==> config.mk <==
export PLATFORM = asap7
export DESIGN_NAME = sc_backg_shift_ctrl
export DESIGN_NICKNAME = d
export VERILOG_FILES = /design/src/rtl/sc_backg_shift_ctrl_pkg.sv /design/src/rtl/sc_backg_tick_prescaler.sv /design/src/rtl/sc_backg_shift_ctrl.sv
export SDC_FILE = /design/constraint.sdc
export NUM_CORES = 1
export LEC_CHECK = 0
export ABC_AREA = 1
export BUFFER_PORTS_ARGS = -buffer_cell BUFx2_ASAP7_75t_R
export CORE_MARGIN = 1
export CORE_UTILIZATION = 40
export CORNER = TC
export DETAILED_ROUTE_END_ITERATION = 8
export HOLD_SLACK_MARGIN = 8.0
export MAX_ROUTING_LAYER = M5
export PLACE_DENSITY = 0.56
export SETUP_SLACK_MARGIN = 15.0
export SYNTH_ARGS = -nofsm -noshare
export SYNTH_HDL_FRONTEND = slang
export SYNTH_SLANG_ARGS = --single-unit
==> constraint.sdc <==
# times in ps, capacitances in fF
create_clock -name SC_BACKGCTRL_CLOCK_50 -period 930 [get_ports SC_BACKGCTRL_CLOCK_50]
set_clock_uncertainty 5 [all_clocks]
set_input_delay 139.5 -clock SC_BACKGCTRL_CLOCK_50 [delete_from_list [all_inputs] [get_ports SC_BACKGCTRL_CLOCK_50]]
set_output_delay 139.5 -clock SC_BACKGCTRL_CLOCK_50 [all_outputs]
set_load 2 [all_outputs]
==> src/rtl/sc_backg_shift_ctrl_pkg.sv <==
// Shared constants for the background-type lane controller and its row register.
package sc_backg_shift_ctrl_pkg;

  typedef enum logic [2:0] {
    IDLE    = 3'd0,
    CLEAR   = 3'd1,
    LOAD    = 3'd2,
    RUN     = 3'd3,
    SHIFT   = 3'd4,
    LEVELUP = 3'd5,
    FINAL   = 3'd6,
    DONE    = 3'd7
  } ctrlStateT;

  localparam logic [1:0] SHIFT_HOLD  = 2'b00;
  localparam logic [1:0] SHIFT_LEFT  = 2'b01;
  localparam logic [1:0] SHIFT_RIGHT = 2'b10;

  localparam logic [1:0] LEVEL_LAST = 2'd3;

endpackage

==> src/rtl/sc_backg_tick_prescaler.sv <==
// Shift-period prescaler: counts enabled clocks and emits a one-cycle tick on the
// terminal count, restarting from zero on the tick or on a synchronous clear.
module sc_backg_tick_prescaler #(
  parameter int TICK_WIDTH = 24
) (
  input  logic                  clock,
  input  logic                  reset,
  input  logic                  enable,
  input  logic                  clear,
  input  logic [TICK_WIDTH-1:0] terminalCount,
  output logic                  tick
);

  logic [TICK_WIDTH-1:0] count;

  assign tick = enable && !clear && (count == terminalCount);

  // Count while enabled; the compare-and-restart means the counter never wraps.
  always_ff @(posedge clock or posedge reset) begin
    if (reset) begin
      count <= '0;
    end else if (clear || tick) begin
      count <= '0;
    end else if (enable) begin
      count <= count + TICK_WIDTH'(1);
    end
  end

endmodule

==> src/rtl/sc_backg_shift_ctrl.sv <==
// Lane controller: sequences clear, per-level load, timed rotate strobes and the
// final-pattern load for one background-type row register.
module sc_backg_shift_ctrl
  import sc_backg_shift_ctrl_pkg::*;
#(
  parameter int                    TICK_WIDTH    = 24,
  parameter logic [TICK_WIDTH-1:0] PERIOD_LEVEL1 = 24'd5000000,
  parameter logic [TICK_WIDTH-1:0] PERIOD_LEVEL2 = 24'd4000000,
  parameter logic [TICK_WIDTH-1:0] PERIOD_LEVEL3 = 24'd3000000,
  parameter logic [TICK_WIDTH-1:0] PERIOD_LEVEL4 = 24'd2000000,
  parameter logic [1:0]            SHIFT_DIR     = 2'b01
) (
  input  logic       SC_BACKGCTRL_CLOCK_50,
  input  logic       SC_BACKGCTRL_RESET_InHigh,
  input  logic       SC_BACKGCTRL_start_InLow,
  input  logic       SC_BACKGCTRL_pause_InLow,
  input  logic       SC_BACKGCTRL_levelup_InLow,
  input  logic       SC_BACKGCTRL_gameover_InLow,
  output logic       SC_BACKGCTRL_clear_OutLow,
  output logic       SC_BACKGCTRL_load_OutLow,
  output logic       SC_BACKGCTRL_LoadFinalRegister_OutLow,
  output logic [1:0] SC_BACKGCTRL_shiftselection_Out,
  output logic [1:0] SC_BACKGCTRL_transitioncounter_OutBUS,
  output logic       SC_BACKGCTRL_won_OutHigh
);

  ctrlStateT             state;
  logic [1:0]            level;
  logic [TICK_WIDTH-1:0] terminalCount;
  logic                  tickEnable;
  logic                  tickClear;
  logic                  tick;

  // Terminal count for the current level; the prescaler counts 0..PERIOD-1.
  always_comb begin
    terminalCount = PERIOD_LEVEL1 - TICK_WIDTH'(1);
    case (level)
      2'd0:    terminalCount = PERIOD_LEVEL1 - TICK_WIDTH'(1);
      2'd1:    terminalCount = PERIOD_LEVEL2 - TICK_WIDTH'(1);
      2'd2:    terminalCount = PERIOD_LEVEL3 - TICK_WIDTH'(1);
      default: terminalCount = PERIOD_LEVEL4 - TICK_WIDTH'(1);
    endcase
  end

  // The SHIFT cycle advances the prescaler too, so strobes sit exactly one period apart.
  assign tickEnable = SC_BACKGCTRL_pause_InLow &&
                      ((state == RUN && SC_BACKGCTRL_gameover_InLow && SC_BACKGCTRL_levelup_InLow) ||
                       state == SHIFT);
  assign tickClear  = !(state == RUN || state == SHIFT);

  sc_backg_tick_prescaler #(
    .TICK_WIDTH(TICK_WIDTH)
  ) uPrescaler (
    .clock        (SC_BACKGCTRL_CLOCK_50),
    .reset        (SC_BACKGCTRL_RESET_InHigh),
    .enable       (tickEnable),
    .clear        (tickClear),
    .terminalCount(terminalCount),
    .tick         (tick)
  );

  // Sequencer: state, level and registered strobes that always reflect the state being entered.
  always_ff @(posedge SC_BACKGCTRL_CLOCK_50 or posedge SC_BACKGCTRL_RESET_InHigh) begin
    if (SC_BACKGCTRL_RESET_InHigh) begin
      state                                 <= IDLE;
      level                                 <= 2'd0;
      SC_BACKGCTRL_won_OutHigh              <= 1'b0;
      SC_BACKGCTRL_clear_OutLow             <= 1'b1;
      SC_BACKGCTRL_load_OutLow              <= 1'b1;
      SC_BACKGCTRL_LoadFinalRegister_OutLow <= 1'b1;
      SC_BACKGCTRL_shiftselection_Out       <= SHIFT_HOLD;
    end else begin
      SC_BACKGCTRL_clear_OutLow             <= 1'b1;
      SC_BACKGCTRL_load_OutLow              <= 1'b1;
      SC_BACKGCTRL_LoadFinalRegister_OutLow <= 1'b1;
      SC_BACKGCTRL_shiftselection_Out       <= SHIFT_HOLD;
      case (state)
        IDLE: begin
          if (!SC_BACKGCTRL_start_InLow) begin
            state                     <= CLEAR;
            level                     <= 2'd0;
            SC_BACKGCTRL_clear_OutLow <= 1'b0;
          end
        end
        CLEAR: begin
          state                    <= LOAD;
          level                    <= 2'd0;
          SC_BACKGCTRL_load_OutLow <= 1'b0;
        end
        LOAD: begin
          state <= RUN;
        end
        RUN: begin
          if (!SC_BACKGCTRL_gameover_InLow) begin
            state                    <= DONE;
            SC_BACKGCTRL_won_OutHigh <= 1'b0;
          end else if (!SC_BACKGCTRL_levelup_InLow) begin
            state <= LEVELUP;
          end else if (tick) begin
            state                           <= SHIFT;
            SC_BACKGCTRL_shiftselection_Out <= SHIFT_DIR;
          end
        end
        SHIFT: begin
          state <= RUN;
        end
        LEVELUP: begin
          if (level < LEVEL_LAST) begin
            state                    <= LOAD;
            level                    <= level + 2'd1;
            SC_BACKGCTRL_load_OutLow <= 1'b0;
          end else begin
            state                                 <= FINAL;
            SC_BACKGCTRL_LoadFinalRegister_OutLow <= 1'b0;
          end
        end
        FINAL: begin
          state                    <= DONE;
          SC_BACKGCTRL_won_OutHigh <= 1'b1;
        end
        DONE: begin
          if (!SC_BACKGCTRL_start_InLow) begin
            state                     <= CLEAR;
            level                     <= 2'd0;
            SC_BACKGCTRL_won_OutHigh  <= 1'b0;
            SC_BACKGCTRL_clear_OutLow <= 1'b0;
          end
        end
        default: begin
          state <= IDLE;
        end
      endcase
    end
  end

  assign SC_BACKGCTRL_transitioncounter_OutBUS = level;

endmodule

Word-level counts from Yosys, hierarchy flattened. Index checks and enable logic that the tools add are counted.

Flip-flop bits (word level): 35. Bits in latches: 0. Memory bits (writable): 0. ROM bits: 0. Output and inout bits: 8. Logic and storage cells: 70. Memories kept: 0.

Add/sub/neg operators: 2. Multiply operators: 0. Div/mod/pow operators: 0. Magnitude comparators: 1. Equal/unequal tests: 15. Shift-type cells: 0. Muxes and demuxes: 25. Bitwise gates (word level): 0. Reduce and logical (&&, ||, !) cells: 19.

Operator list (number): $pmux 23 s3 (1); $mux 24 (2); $add 24x1->24 const B (1); $eq 24x23->1 (1); $pmux 3 s6 (1); $mux 3 (5); $eq 3x3->1 const B (4); $mux 1 (11); $ne 2x2->1 const B (4); $eq 3x2->1 const B (2); $pmux 2 s3 (1); $reduce_and 3->1 (2); $reduce_bool 3->1 (2); $logic_and 1x1->1 (5); $mux 2 (2); $ne 4x3->1 const B (1); $reduce_or 2->1 (2); $eq 3x1->1 const B (1); $logic_not 3->1 (1); $logic_or 1x1->1 (3); $pmux 1 s3 (1); $add 2x1->2 const B (1); $eq 2x1->1 const B (1); $eq 2x2->1 const B (1); 6 further kinds (6).

Depth between registers and ports, before layout. Gate-level depths: netlist (run 1).

Depth in word-level cells: 11. Depth in mapped cells: 12. Depth with buffers taken out: 10.

Modules after synthesis. A second synthesis (run 1) with hierarchy kept.

Cells, all modules: 358. Area, all modules: 43.419 µm².

By module, submodules not included: sc_backg_tick_prescaler (instances 1, cells an instance 278, area each 33.286 µm²); sc_backg_shift_ctrl (instances 1, cells an instance 80, area each 10.133 µm²).

Least setup slack after synthesis (run 1). OpenSTA, ideal clock, no wires.

Kind: in2reg. From: input port SC_BACKGCTRL_levelup_InLow. To: register uPrescaler.count[21]. Arrival time: 324.3 ps. Required time: 902.1 ps. Path slack: 577.8 ps. Stages: 8. Buffers on the path: 1. Cell sequence: AND3x1 -> NAND2x1 -> AOI21x1 -> INVx2 -> BUFx2 -> NOR3x1 -> XOR2x2 -> NOR2x1.

Cells in the longest elaborated chain, start to end: 7. Elaborated cells on any way between the ends: 8. Those cells by class: mux (1); reduce/logical (7).

Ends and longest elaborated chain: start: declaration (line sc_backg_shift_ctrl.sv:17) `input logic SC_BACKGCTRL_levelup_InLow,`; $logic_and 1x1->1 * (line sc_backg_shift_ctrl.sv:47) `((state == RUN && SC_BACKGCTRL_gameover_InLow && SC_BACKGCTRL_levelup_InLow) ||`; $logic_or 1x1->1 * (line sc_backg_shift_ctrl.sv:47); $logic_and 1x1->1 * (line sc_backg_shift_ctrl.sv:46) `assign tickEnable = SC_BACKGCTRL_pause_InLow &&`; $logic_and 1x1->1 (2 in a row) (line sc_backg_tick_prescaler.sv:16) `assign tick = enable && !clear && (count == terminalCount);`; $logic_or 1x1->1 (line sc_backg_tick_prescaler.sv:22) `end else if (clear || tick) begin`; $mux 24 / $reduce_bool 2->1 (equally long branches); end signal: assignment (line sc_backg_tick_prescaler.sv:25) `count <= count + TICK_WIDTH'(1);`; end: declaration (line sc_backg_tick_prescaler.sv:14) `logic [TICK_WIDTH-1:0] count;`.

Mark *: on every way between the ends. The rest lies on a longest branch, timed or not. A chain may end at the register's enable or synchronous reset.

Worst setup path in the final report (run 1).
From: register state[0]. To: register uPrescaler.count[20].

Cells in the longest elaborated chain, start to end: 9. Elaborated cells on any way between the ends: 13. Those cells by class: eq/ne (2); mux (1); reduce/logical (10).

Ends and longest elaborated chain: start: declaration (line sc_backg_shift_ctrl.sv:27) `ctrlStateT state;`; start signal: assignment (line sc_backg_shift_ctrl.sv:65) `state <= IDLE;`; start signal: assignment (line sc_backg_shift_ctrl.sv:80) `state <= CLEAR;`; start signal: assignment (line sc_backg_shift_ctrl.sv:86) `state <= LOAD;`; $eq 3x2->1 (line sc_backg_shift_ctrl.sv:47, sc_backg_shift_ctrl.sv:49); $logic_and 1x1->1 (2 in a row) (line sc_backg_shift_ctrl.sv:47); $logic_or 1x1->1 (line sc_backg_shift_ctrl.sv:47); $logic_and 1x1->1 (line sc_backg_shift_ctrl.sv:46); $logic_and 1x1->1 (2 in a row) (line sc_backg_tick_prescaler.sv:16); $logic_or 1x1->1 (line sc_backg_tick_prescaler.sv:22); $mux 24 / $reduce_bool 2->1 (equally long branches).

Several ways; a longest one is shown, not always the timed one.

==> results.cfg, run 1 <==
[final_layout]
drive_above_1_share_pct = 22.4
fill_cells = 489
fin_area_um2 = 42.5
syn_to_final_growth_pct = 10.8
nets = 345
n_antenna_cell = 0
instances_no_fill = 410

[global_routing]
gr-usage-all-layers_pct = 8.15
grt_max_degree = 35
first_global_vias = 2197
overflow = 0
grt_pass1_wl_um = 1090

[timing]
worstMarginPinSlew_ps = 163
maxSlewViolCount = 0
fin_ws_ps = 462
fin_tns_setup_ps = 0
slew_headroom_pct = 49.2
min_period_over_period_pct = 50.4
rsz0062_at_grt = false
clock.fmax_mhz = 2140
report.final.hold_viol_count = 0
final.min_clock_period_ps = 468
setup_violations = 0

[yosys]
synth_fa_ha_area_share_pct = 0
ys_async_sr_fraction_pct = 100
avgSynthCellArea_um2 = 0.130
synth_top_area_cell = DFFASRHQNx1
synth_comb_area_leader = simple AND/OR/NAND/NOR gates
yosysWarnings = 1
synth-compound-area-share_pct = 8.59
ys_ff_latch = 34
netlist_area_um2 = 38.4
ys_top_cells_by_area = DFFASRHQNx1, NOR2x1, NAND2x1, XOR2x2, INVx1
ys_seq_area_share_pct = 33.6
yosysMostFrequentCell = NOR2x1
postSynthCellCount = 296
yosys.cell_types.count = 37
synth_xor_area_share_pct = 7.53
synth.top_cell.area_share_pct = 33.6
yosys-top-cells-count = NOR2x1, INVx1, NAND2x1, DFFASRHQNx1
synthFlopType = DFFASRHQNx1
synthSimpleGateAreaFrac_pct = 41.7

[die]
die_w_um = 11.8
die_area_um2 = 139
coreArea_um2 = 91.9
std_cell_rows = 35
num_io_pins = 14
initial_core_util_pct = 41.8
die_h_um = 11.8

[pwr]
seq_power_share_pct = 29.5
max-vdd-ir-drop_mv = 0.881
switching_share_pct = 50.8
p_leak_uw = 0.0296
internal_power_uw = 76.6
combPwrFrac_pct = 51.2
clockPowerShare_pct = 19.3
switchingPower_uw = 79.0
power_per_cell_area_nw_per_um2 = 3660

[critical_path]
crit_required_ps = 972
path_common_cell = NAND2x2
rr_startpoint = state[0]$_DFFE_PP0P_
cp_max_fo = 18
cpPeakStageDelay_ps = 102
worstPathArrival_ps = 510
start_kind = flop
cp_slowest_cell = DFFASRHQNx1
critPathKind = reg -> reg
cp-end-kind = flop
crit_path_start = state[0]$_DFFE_PP0P_
crit_chain = INVx5, OR3x2, AOI21x1, INVx2, NOR2x2, NAND2x2, NAND2x2, NOR2x1

[placement]
portBuffers = 12
dp_hpwl_um = 525
placed_area_um2 = 41.7
dp_cells = 402
gp_congestion = 0.591
dpl_worst_slack_ps = 414

[drt]
wl_m4_um = 34
wl_m2_um = 291
avgViaCountPerCell = 5.88
first_iter_violations = 64
dr.pass1.iters = 4
drc = 0
m3WireLength_um = 324
vias = 2410
ant_nets = 0
dr.max_layer_used = M5
routed_wl_um = 662
wl_per_cell_um = 1.61

[clock_tree]
cts_setup_buffers = 0
post_cts_resized = 0
tritoncts = done
clk_pin_slew_ps = 37
numCtsBuffers = 5
postCtsHoldBufs = 0
insertion_delay_ps = 54
cts_root_buf = BUFx2
h-tree-depth = 2
clkSinkCount = 34
clockBufferDepth = 2

[worst_hold_path]
holdCritStartpoint = SC_BACKGCTRL_won_OutHigh$_DFFE_PP0P_
hp-class = reg -> reg

[flow_run]
drv_cap = 0

[outcome]
status = completed
## cell usage in the layout (no fill, tap or decap), types with 2 or more instances in the layout
master | Yosys | routed
NAND3x1 | 6 | 6
BUFx2 | 5 | 17
NOR2x2 | 11 | 11
TIEHIx1 | 1 | 34
NAND2x1 | 37 | 37
AND2x2 | 10 | 10
INVx1 | 41 | 41
NOR2x1 | 42 | 42
NAND2x2 | 4 | 4
OR3x1 | 11 | 11
AND3x1 | 15 | 15
XOR2x2 | 15 | 15
XNOR2x2 | 3 | 3
AND4x1 | 8 | 8
INVx2 | 2 | 2
AO21x1 | 6 | 6
OR4x1 | 2 | 2
AOI21x1 | 4 | 4
OAI21x1 | 13 | 13
DFFASRHQNx1 | 34 | 34
OR2x2 | 3 | 3
OA21x2 | 2 | 2
NOR3x1 | 6 | 6
## kinds of logic after synthesis
group	count (synthesis)
and+or+nand+nor	158
buffers and inverters	55
DFF	34
AOI/OAI and AO/OA	29
xor gates and xnor gates	18
other	2
## power by group through the flow
stage	clock, µW	combinational, µW	sequential (µW)
3_5_place_dp	0	80.4	47.0
6_report	30.0	79.8	45.9
5_1_grt	31.5	84.5	46.5
4_1_cts	30.4	80.6	45.9
3_3_place_gp	0	80.4	46.9
2_1_floorplan	0	87.3	38.4
## worst max-delay path: cells and delay by family, from the launching register on
| family | cells | cell delay (ps) |
|---|---|---|
| flops | 1 | 102 |
| buf+inv | 2 | 83 |
| simple gates | 5 | 194 |
| compound gates | 1 | 61 |
## through the flow
step / hold slack, ps / util [%] / power, µW
final: 61.4 / 46.3 / 156
after global routing: 64.2 / 46.3 / 163
after CTS: 62.2 / 46.3 / 157
after detailed placement: 64.4 / 45.4 / 127
after global placement: 62.8 / 45.4 / 127
after floorplan: 60.5 / - / 126
## registers in the layout, indices dropped and copies added, names as in the netlist
signal and cells:
SC_BACKGCTRL_won_OutHigh 1, SC_BACKGCTRL_shiftselection_Out 1, SC_BACKGCTRL_LoadFinalRegister_OutLow 1, SC_BACKGCTRL_clear_OutLow 1, uPrescaler.count 24, state 3, SC_BACKGCTRL_transitioncounter_OutBUS 2, SC_BACKGCTRL_load_OutLow 1
## final timing paths
kind	slack (ps)	cells past startpoint	end
worst max-delay path	462	8	uPrescaler.count[20]$_DFFE_PP0P_
worst min-delay path	61	2	SC_BACKGCTRL_won_OutHigh$_DFFE_PP0P_
worst max register to register	462	8	uPrescaler.count[20]$_DFFE_PP0P_
worst min register to register	61	2	SC_BACKGCTRL_won_OutHigh$_DFFE_PP0P_
max in group asynchronous	753	3	SC_BACKGCTRL_clear_OutLow$_DFF_PP1_
min in group asynchronous	110	3	uPrescaler.count[5]$_DFFE_PP0P_
## routing by layer
layer  global-route usage, %  vias up
M1                         -      974
M2                      15.6     1345
M3                      12.1       74
M4                      1.45       17
M5                      1.35        0
M6                         -        0
M7                         -        -
## layout make-up
class / count / area, µm² / share of cell area (%)
clock buffers: 7 / 0.744 / 1.75
clock inverters: 1 / 0.0875 / 0.206
inverters: 45 / 2.08 / 4.90
multi-input cells: 205 / 22.2 / 52.2
flip-flops and latches: 34 / 12.9 / 30.3
well taps: 70 / 2.04 / 4.80
tie cells: 35 / 1.53 / 3.60
repair buffers: 13 / 0.962 / 2.26
(Power assumes the default switching activity.)
==> inputs of run 2 (changes only) <==
--- a/config.mk
+++ b/config.mk
@@ -13,7 +13,7 @@
 export DETAILED_ROUTE_END_ITERATION = 8
 export HOLD_SLACK_MARGIN = 8.0
 export MAX_ROUTING_LAYER = M5
-export PLACE_DENSITY = 0.56
+export PLACE_DENSITY = 0.58
 export SETUP_SLACK_MARGIN = 15.0
 export SYNTH_ARGS = -nofsm -noshare
 export SYNTH_HDL_FRONTEND = slang
==> constraint.sdc (replaced) <==
# times in ps, capacitances in fF
create_clock -name SC_BACKGCTRL_CLOCK_50 -period 385 [get_ports SC_BACKGCTRL_CLOCK_50]
set_clock_uncertainty 5 [all_clocks]
set_input_delay 57.75 -clock SC_BACKGCTRL_CLOCK_50 [delete_from_list [all_inputs] [get_ports SC_BACKGCTRL_CLOCK_50]]
set_output_delay 57.75 -clock SC_BACKGCTRL_CLOCK_50 [all_outputs]
set_load 2 [all_outputs]
==> run 2 against run 1 <==
Count of clock-buffer cells in the layout stayed put; design area up 2.4%; critical endpoint is now uPrescaler.count[23]$_DFFE_PP0P_; sequential power rose by 120%; sequential cell count unchanged.
==> results.cfg, run 2 (same netlist as run 1, synthesis figures left out) <==
[pwr]
power_uw = 395
p_leak_uw = 0.0316
power_per_cell_area_nw_per_um2 = 9060
max-vdd-ir-drop_mv = 2.81

[final_layout]
fin_util_pct = 47.4
drive_above_1_share_pct = 24.8
nets = 356
syn_to_final_growth_pct = 13.5
final_common_cell = NOR2x1
n_antenna_cell = 0
mostFrequentLayoutCells = NOR2x1, INVx1, NAND2x1
largest_reg_flops = 24
fin_area_um2 = 43.5
top_register = uPrescaler.count
instances_no_fill = 421

[die]
die_h_um = 11.8
die_w_um = 11.8
initial_core_util_pct = 41.8
num_io_pins = 14
die_area_um2 = 139
coreArea_um2 = 91.9
std_cell_rows = 35

[drt]
drc = 0
avgViaCountPerCell = 5.85
first_iter_violations = 54
dr.pass1.iters = 2
wl_per_cell_um = 1.63
wl_m2_um = 292
m3WireLength_um = 340
wl_m4_um = 44
vias = 2464
ant_nets = 0
routed_wl_um = 688

[timing]
worstMarginPinSlew_ps = 144
min_period_over_period_pct = 92.2
setup_violations = 0
slew_headroom_pct = 55.0
fin_tns_setup_ps = 0
maxSlewViolCount = 0
clock.fmax_mhz = 2820
report.final.hold_viol_count = 0
rsz0062_at_grt = false
final.min_clock_period_ps = 355

[placement]
portBuffers = 12
gp_congestion = 0.572
dp_cells = 409
placed_area_um2 = 42.3
dp_hpwl_um = 546

[global_routing]
grt_max_degree = 21
gr-usage-all-layers_pct = 8.32
overflow = 0
grt_pass1_wl_um = 1120
first_global_vias = 2323

[clock_tree]
insertion_delay_ps = 54
cts_root_buf = BUFx2
clkSinkCount = 34
tritoncts = done
numCtsBuffers = 5
post_cts_resized = 0
h-tree-depth = 2
clockBufferDepth = 2
clk_pin_slew_ps = 36

[critical_path]
critPathKind = reg -> reg
cp_slowest_cell = DFFASRHQNx1
start_kind = flop
crit_chain = NOR2x2, NAND2x1, NAND2x2, NAND2x1, NOR2x1, AND2x4, NAND2x2, NAND2x2, BUFx6f, NOR2x1
worstPathArrival_ps = 387
cpPeakStageDelay_ps = 101
path_common_cell = NAND2x2
cp-end-kind = flop
crit_required_ps = 417
cp_max_fo = 10

[outcome]
status = completed

[worst_hold_path]
hp-class = in -> reg

[flow_run]
drv_cap = 0
## run 2: changes by cell type in the layout (fill, tap and decap cells not counted), sizes merged
cell,delta
BUF,+11
## run 2: worst max-delay path, delay by kind of cell, from the launching register on
family | cells | cell delay (ps)
AND/OR/NAND/NOR | 9 | 196
flip-flops | 1 | 101
buffers and inverters | 1 | 27
## run 2: final cells by class
type / count / area, µm²
tie: 35 / 1.53
tap: 70 / 2.04
sequential: 34 / 12.9
inverter: 45 / 2.08
clock buffer: 7 / 0.744
clock inverter: 1 / 0.0875
multi-input combinational: 205 / 22.2
fill: 524 / 48.3
timing repair buffer: 24 / 1.98
## run 2: routing by layer
layer | up-vias | global-route usage (%) | part of all wire (%)
M1 | 996 | - | -
M2 | 1362 | 15.3 | 42
M3 | 93 | 12.8 | 49
M4 | 13 | 1.54 | 6.4
M5 | 0 | 1.47 | 1.6
M6 | 0 | - | 0
M7 | - | - | 0
## run 2: stage by stage
step | worst slack, ps | hold WS, ps
2_1_floorplan | 66.3 | 58.2
3_3_place_gp | 10.7 | 63.1
3_5_place_dp | 4.43 | 64.4
4_1_cts | 31.6 | 13.4
5_1_grt | 15.5 | 11.5
6_report | 29.9 | 16.0
## run 2: power breakdown
| part | internal, µW | leakage, µW | switching [µW] | total [µW] |
|---|---|---|---|---|
| Combinational | 82.3 | 0.0255 | 137 | 219 |
| Clock | 34.0 | 0.000989 | 38.1 | 72.1 |
| Sequential | 83.7 | 0.00511 | 19.6 | 103 |
| Total | 200 | 0.0316 | 195 | 395 |
## run 2: worst paths after layout
path / startpoint / endpoint / slack, ps / depth (start not counted)
min reg2reg: SC_BACKGCTRL_won_OutHigh$_DFFE_PP0P_ / SC_BACKGCTRL_won_OutHigh$_DFFE_PP0P_ / 62 / 2
max: state[0]$_DFFE_PP0P_ / uPrescaler.count[23]$_DFFE_PP0P_ / 30 / 10
max in group asynchronous: SC_BACKGCTRL_RESET_InHigh / uPrescaler.count[22]$_DFFE_PP0P_ / 251 / 3
min in group asynchronous: SC_BACKGCTRL_RESET_InHigh / SC_BACKGCTRL_won_OutHigh$_DFFE_PP0P_ / 27 / 2
max reg2reg: state[0]$_DFFE_PP0P_ / uPrescaler.count[23]$_DFFE_PP0P_ / 30 / 10
min: SC_BACKGCTRL_start_InLow / SC_BACKGCTRL_clear_OutLow$_DFF_PP1_ / 16 / 3
## run 2: repair_timing
item	CTS	global route
setup endpoints to repair	17	1
setup buffers	3	1
pin swaps	1	0
hold buffers	0	0
==> inputs of run 3 (changes only) <==
--- a/config.mk
+++ b/config.mk
@@ -12,7 +12,6 @@
 export CORNER = TC
 export DETAILED_ROUTE_END_ITERATION = 8
 export HOLD_SLACK_MARGIN = 8.0
-export MAX_ROUTING_LAYER = M5
 export PLACE_DENSITY = 0.58
 export SETUP_SLACK_MARGIN = 15.0
 export SYNTH_ARGS = -nofsm -noshare
==> run 3 against run 2 <==
Hold slack got worse by 0.73 ps; sequential power hardly changed; setup slack gained 4.6 ps; cell count fell by 0.24%; routed wire length up 1.5%; die area stayed put; via count is 0.53% lower; clock power grew 2%; sequential share of layout area is 0.19 points lower; first-iteration DRC count decreased by 31%; largest cell class unchanged; power grew 3.3%; register-to-register slack better by 5 ps.
==> results.cfg, run 3 (same netlist as run 1, synthesis figures left out) <==
[final_layout]
fin_util_pct = 47.7
n_antenna_cell = 0
top_register = uPrescaler.count
nets = 355
fin_area_um2 = 43.8
area.sequential_um2 = 12.9
final_common_cell = NOR2x1
multi_input_area_um2 = 22.2
drive_above_1_share_pct = 24.6
largest_reg_flops = 24
mostFrequentLayoutCells = NOR2x1, INVx1, NAND2x1
syn_to_final_growth_pct = 14.2
fill_cells = 518

[critical_path]
crit_cells = 11
crit_required_ps = 416
crit_chain = BUFx3, AOI21x1, INVx1, NAND2x1, NOR2x1, NAND3x1, NOR2x2, NAND2x2, NAND2x2, BUFx24, NOR2x1
worstPathArrival_ps = 381
cp_slowest_cell = DFFASRHQNx1
cp_top_family = simple AND/OR/NAND/NOR gates
critPathKind = reg -> reg
timing.rr.end = uPrescaler.count[13]$_DFFE_PP0P_
path_buf_inv = 3
cp_max_fo = 18
rr_startpoint = SC_BACKGCTRL_transitioncounter_OutBUS[0]$_DFFE_PP0P_
r2r.worst_path.cells = 11
cp-end-kind = flop
cpPeakStageDelay_ps = 91
start_kind = flop
crit_path_start = SC_BACKGCTRL_transitioncounter_OutBUS[0]$_DFFE_PP0P_
reg2reg_slack_ps = 34
critPathCapture = uPrescaler.count[13]$_DFFE_PP0P_

[pwr]
power_per_cell_area_nw_per_um2 = 9310
max-vdd-ir-drop_mv = 3.60
p_leak_uw = 0.0322

[drt]
m3WireLength_um = 343
avgViaCountPerCell = 5.84
dr.pass1.iters = 3
dr.max_layer_used = M5
routed_wl_um = 698
ant_nets = 0
wl_per_cell_um = 1.66
wl_m2_um = 298
wl_m4_um = 44
first_iter_violations = 37
drc = 0
vias = 2451

[clock_tree]
clk_pin_slew_ps = 35
cts_root_buf = BUFx2
h-tree-depth = 2
clockBufferDepth = 2
postCtsHoldBufs = 0
numCtsBuffers = 5
clkSinkCount = 34
insertion_delay_ps = 54
tritoncts = done
post_cts_resized = 0

[die]
initial_core_util_pct = 41.8
die_area_um2 = 139
std_cell_rows = 35
num_io_pins = 14
die_w_um = 11.8
coreArea_um2 = 91.9
die_h_um = 11.8

[global_routing]
overflow = 0
grt_max_degree = 21
first_global_vias = 2308
gr-usage-all-layers_pct = 6.47
grt_pass1_wl_um = 1130

[flow_run]
drv_cap = 0

[timing]
worstMarginPinSlew_ps = 147
fin_tns_setup_ps = 0
setup_violations = 0
maxSlewViolCount = 0
slew_headroom_pct = 54.1
fin_ws_ps = 34.5
final.min_clock_period_ps = 351
rsz0062_at_grt = false
min_period_over_period_pct = 91.1
report.final.hold_viol_count = 0
clock.fmax_mhz = 2850

[placement]
portBuffers = 12
dpl_worst_slack_ps = 9.30
gp_congestion = 0.519
placed_area_um2 = 42.3
dp_hpwl_um = 543

[outcome]
status = completed

[worst_hold_path]
hp-class = in -> reg
-- run 3: cell count changes in the layout (fill, tap and decap cells not counted), sizes merged --
cell / change
BUF: -1
-- run 3: layer usage --
metal	global-route usage, %	vias to the layer above
M1	-	994
M2	15.8	1364
M3	12.7	79
M4	1.51	14
M5	1.47	0
M6	0	0
M7	0	-
-- run 3: worst reg2reg max path: cells and delay by family, from the launching register on --
| kind | cells | stage delay, ps |
|---|---|---|
| buffers and inverters | 3 | 87 |
| DFF | 1 | 91 |
| AOI/OAI and AO/OA | 1 | 19 |
| and+or+nand+nor | 7 | 129 |
-- run 3: final cells by class --
cell class	instances	share of cell area (%)
flip-flops and latches	34	29.4
well taps	70	4.66
inverters	45	4.76
clock buffers	7	1.76
repair buffers	23	5.12
multi-input cells	205	50.6
clock inverters	1	0.166
tie cells	35	3.49
-- run 3: metrics by stage --
step / instances / hold slack [ps] / power, µW
global route: 420 / 11.4 / 425
finish: 420 / 15.2 / 408
floorplan: 329 / 58.2 / 304
global placement: 409 / 63.1 / 312
detailed placement: 409 / 64.8 / 313
CTS: 418 / 12.9 / 405
-- run 3: worst min-delay path by stage --
stage | start | end | cells past startpoint
final | SC_BACKGCTRL_start_InLow | SC_BACKGCTRL_clear_OutLow$_DFF_PP1_ | 3
after global routing | SC_BACKGCTRL_start_InLow | SC_BACKGCTRL_clear_OutLow$_DFF_PP1_ | 3
after CTS | SC_BACKGCTRL_start_InLow | SC_BACKGCTRL_clear_OutLow$_DFF_PP1_ | 3
after detailed placement | SC_BACKGCTRL_won_OutHigh$_DFFE_PP0P_ | SC_BACKGCTRL_won_OutHigh$_DFFE_PP0P_ | 2
after global placement | SC_BACKGCTRL_won_OutHigh$_DFFE_PP0P_ | SC_BACKGCTRL_won_OutHigh$_DFFE_PP0P_ | 2
after floorplan | SC_BACKGCTRL_start_InLow | SC_BACKGCTRL_clear_OutLow$_DFF_PP1_ | 2
-- run 3: what timing repair did --
| action | 4_1_cts | 5_1_grt |
|---|---|---|
| endpoints found under the setup margin | 17 | 16 |
| gates cloned | 0 | 0 |
| setup buffers | 1 | 2 |
| pin swaps | 1 | 0 |
-- run 3: power by group --
part / switching, µW / internal [µW] / total, µW
Sequential: 17.5 / 83.7 / 101
Combinational: 140 / 93.0 / 233
Clock: 37.3 / 35.9 / 73.2
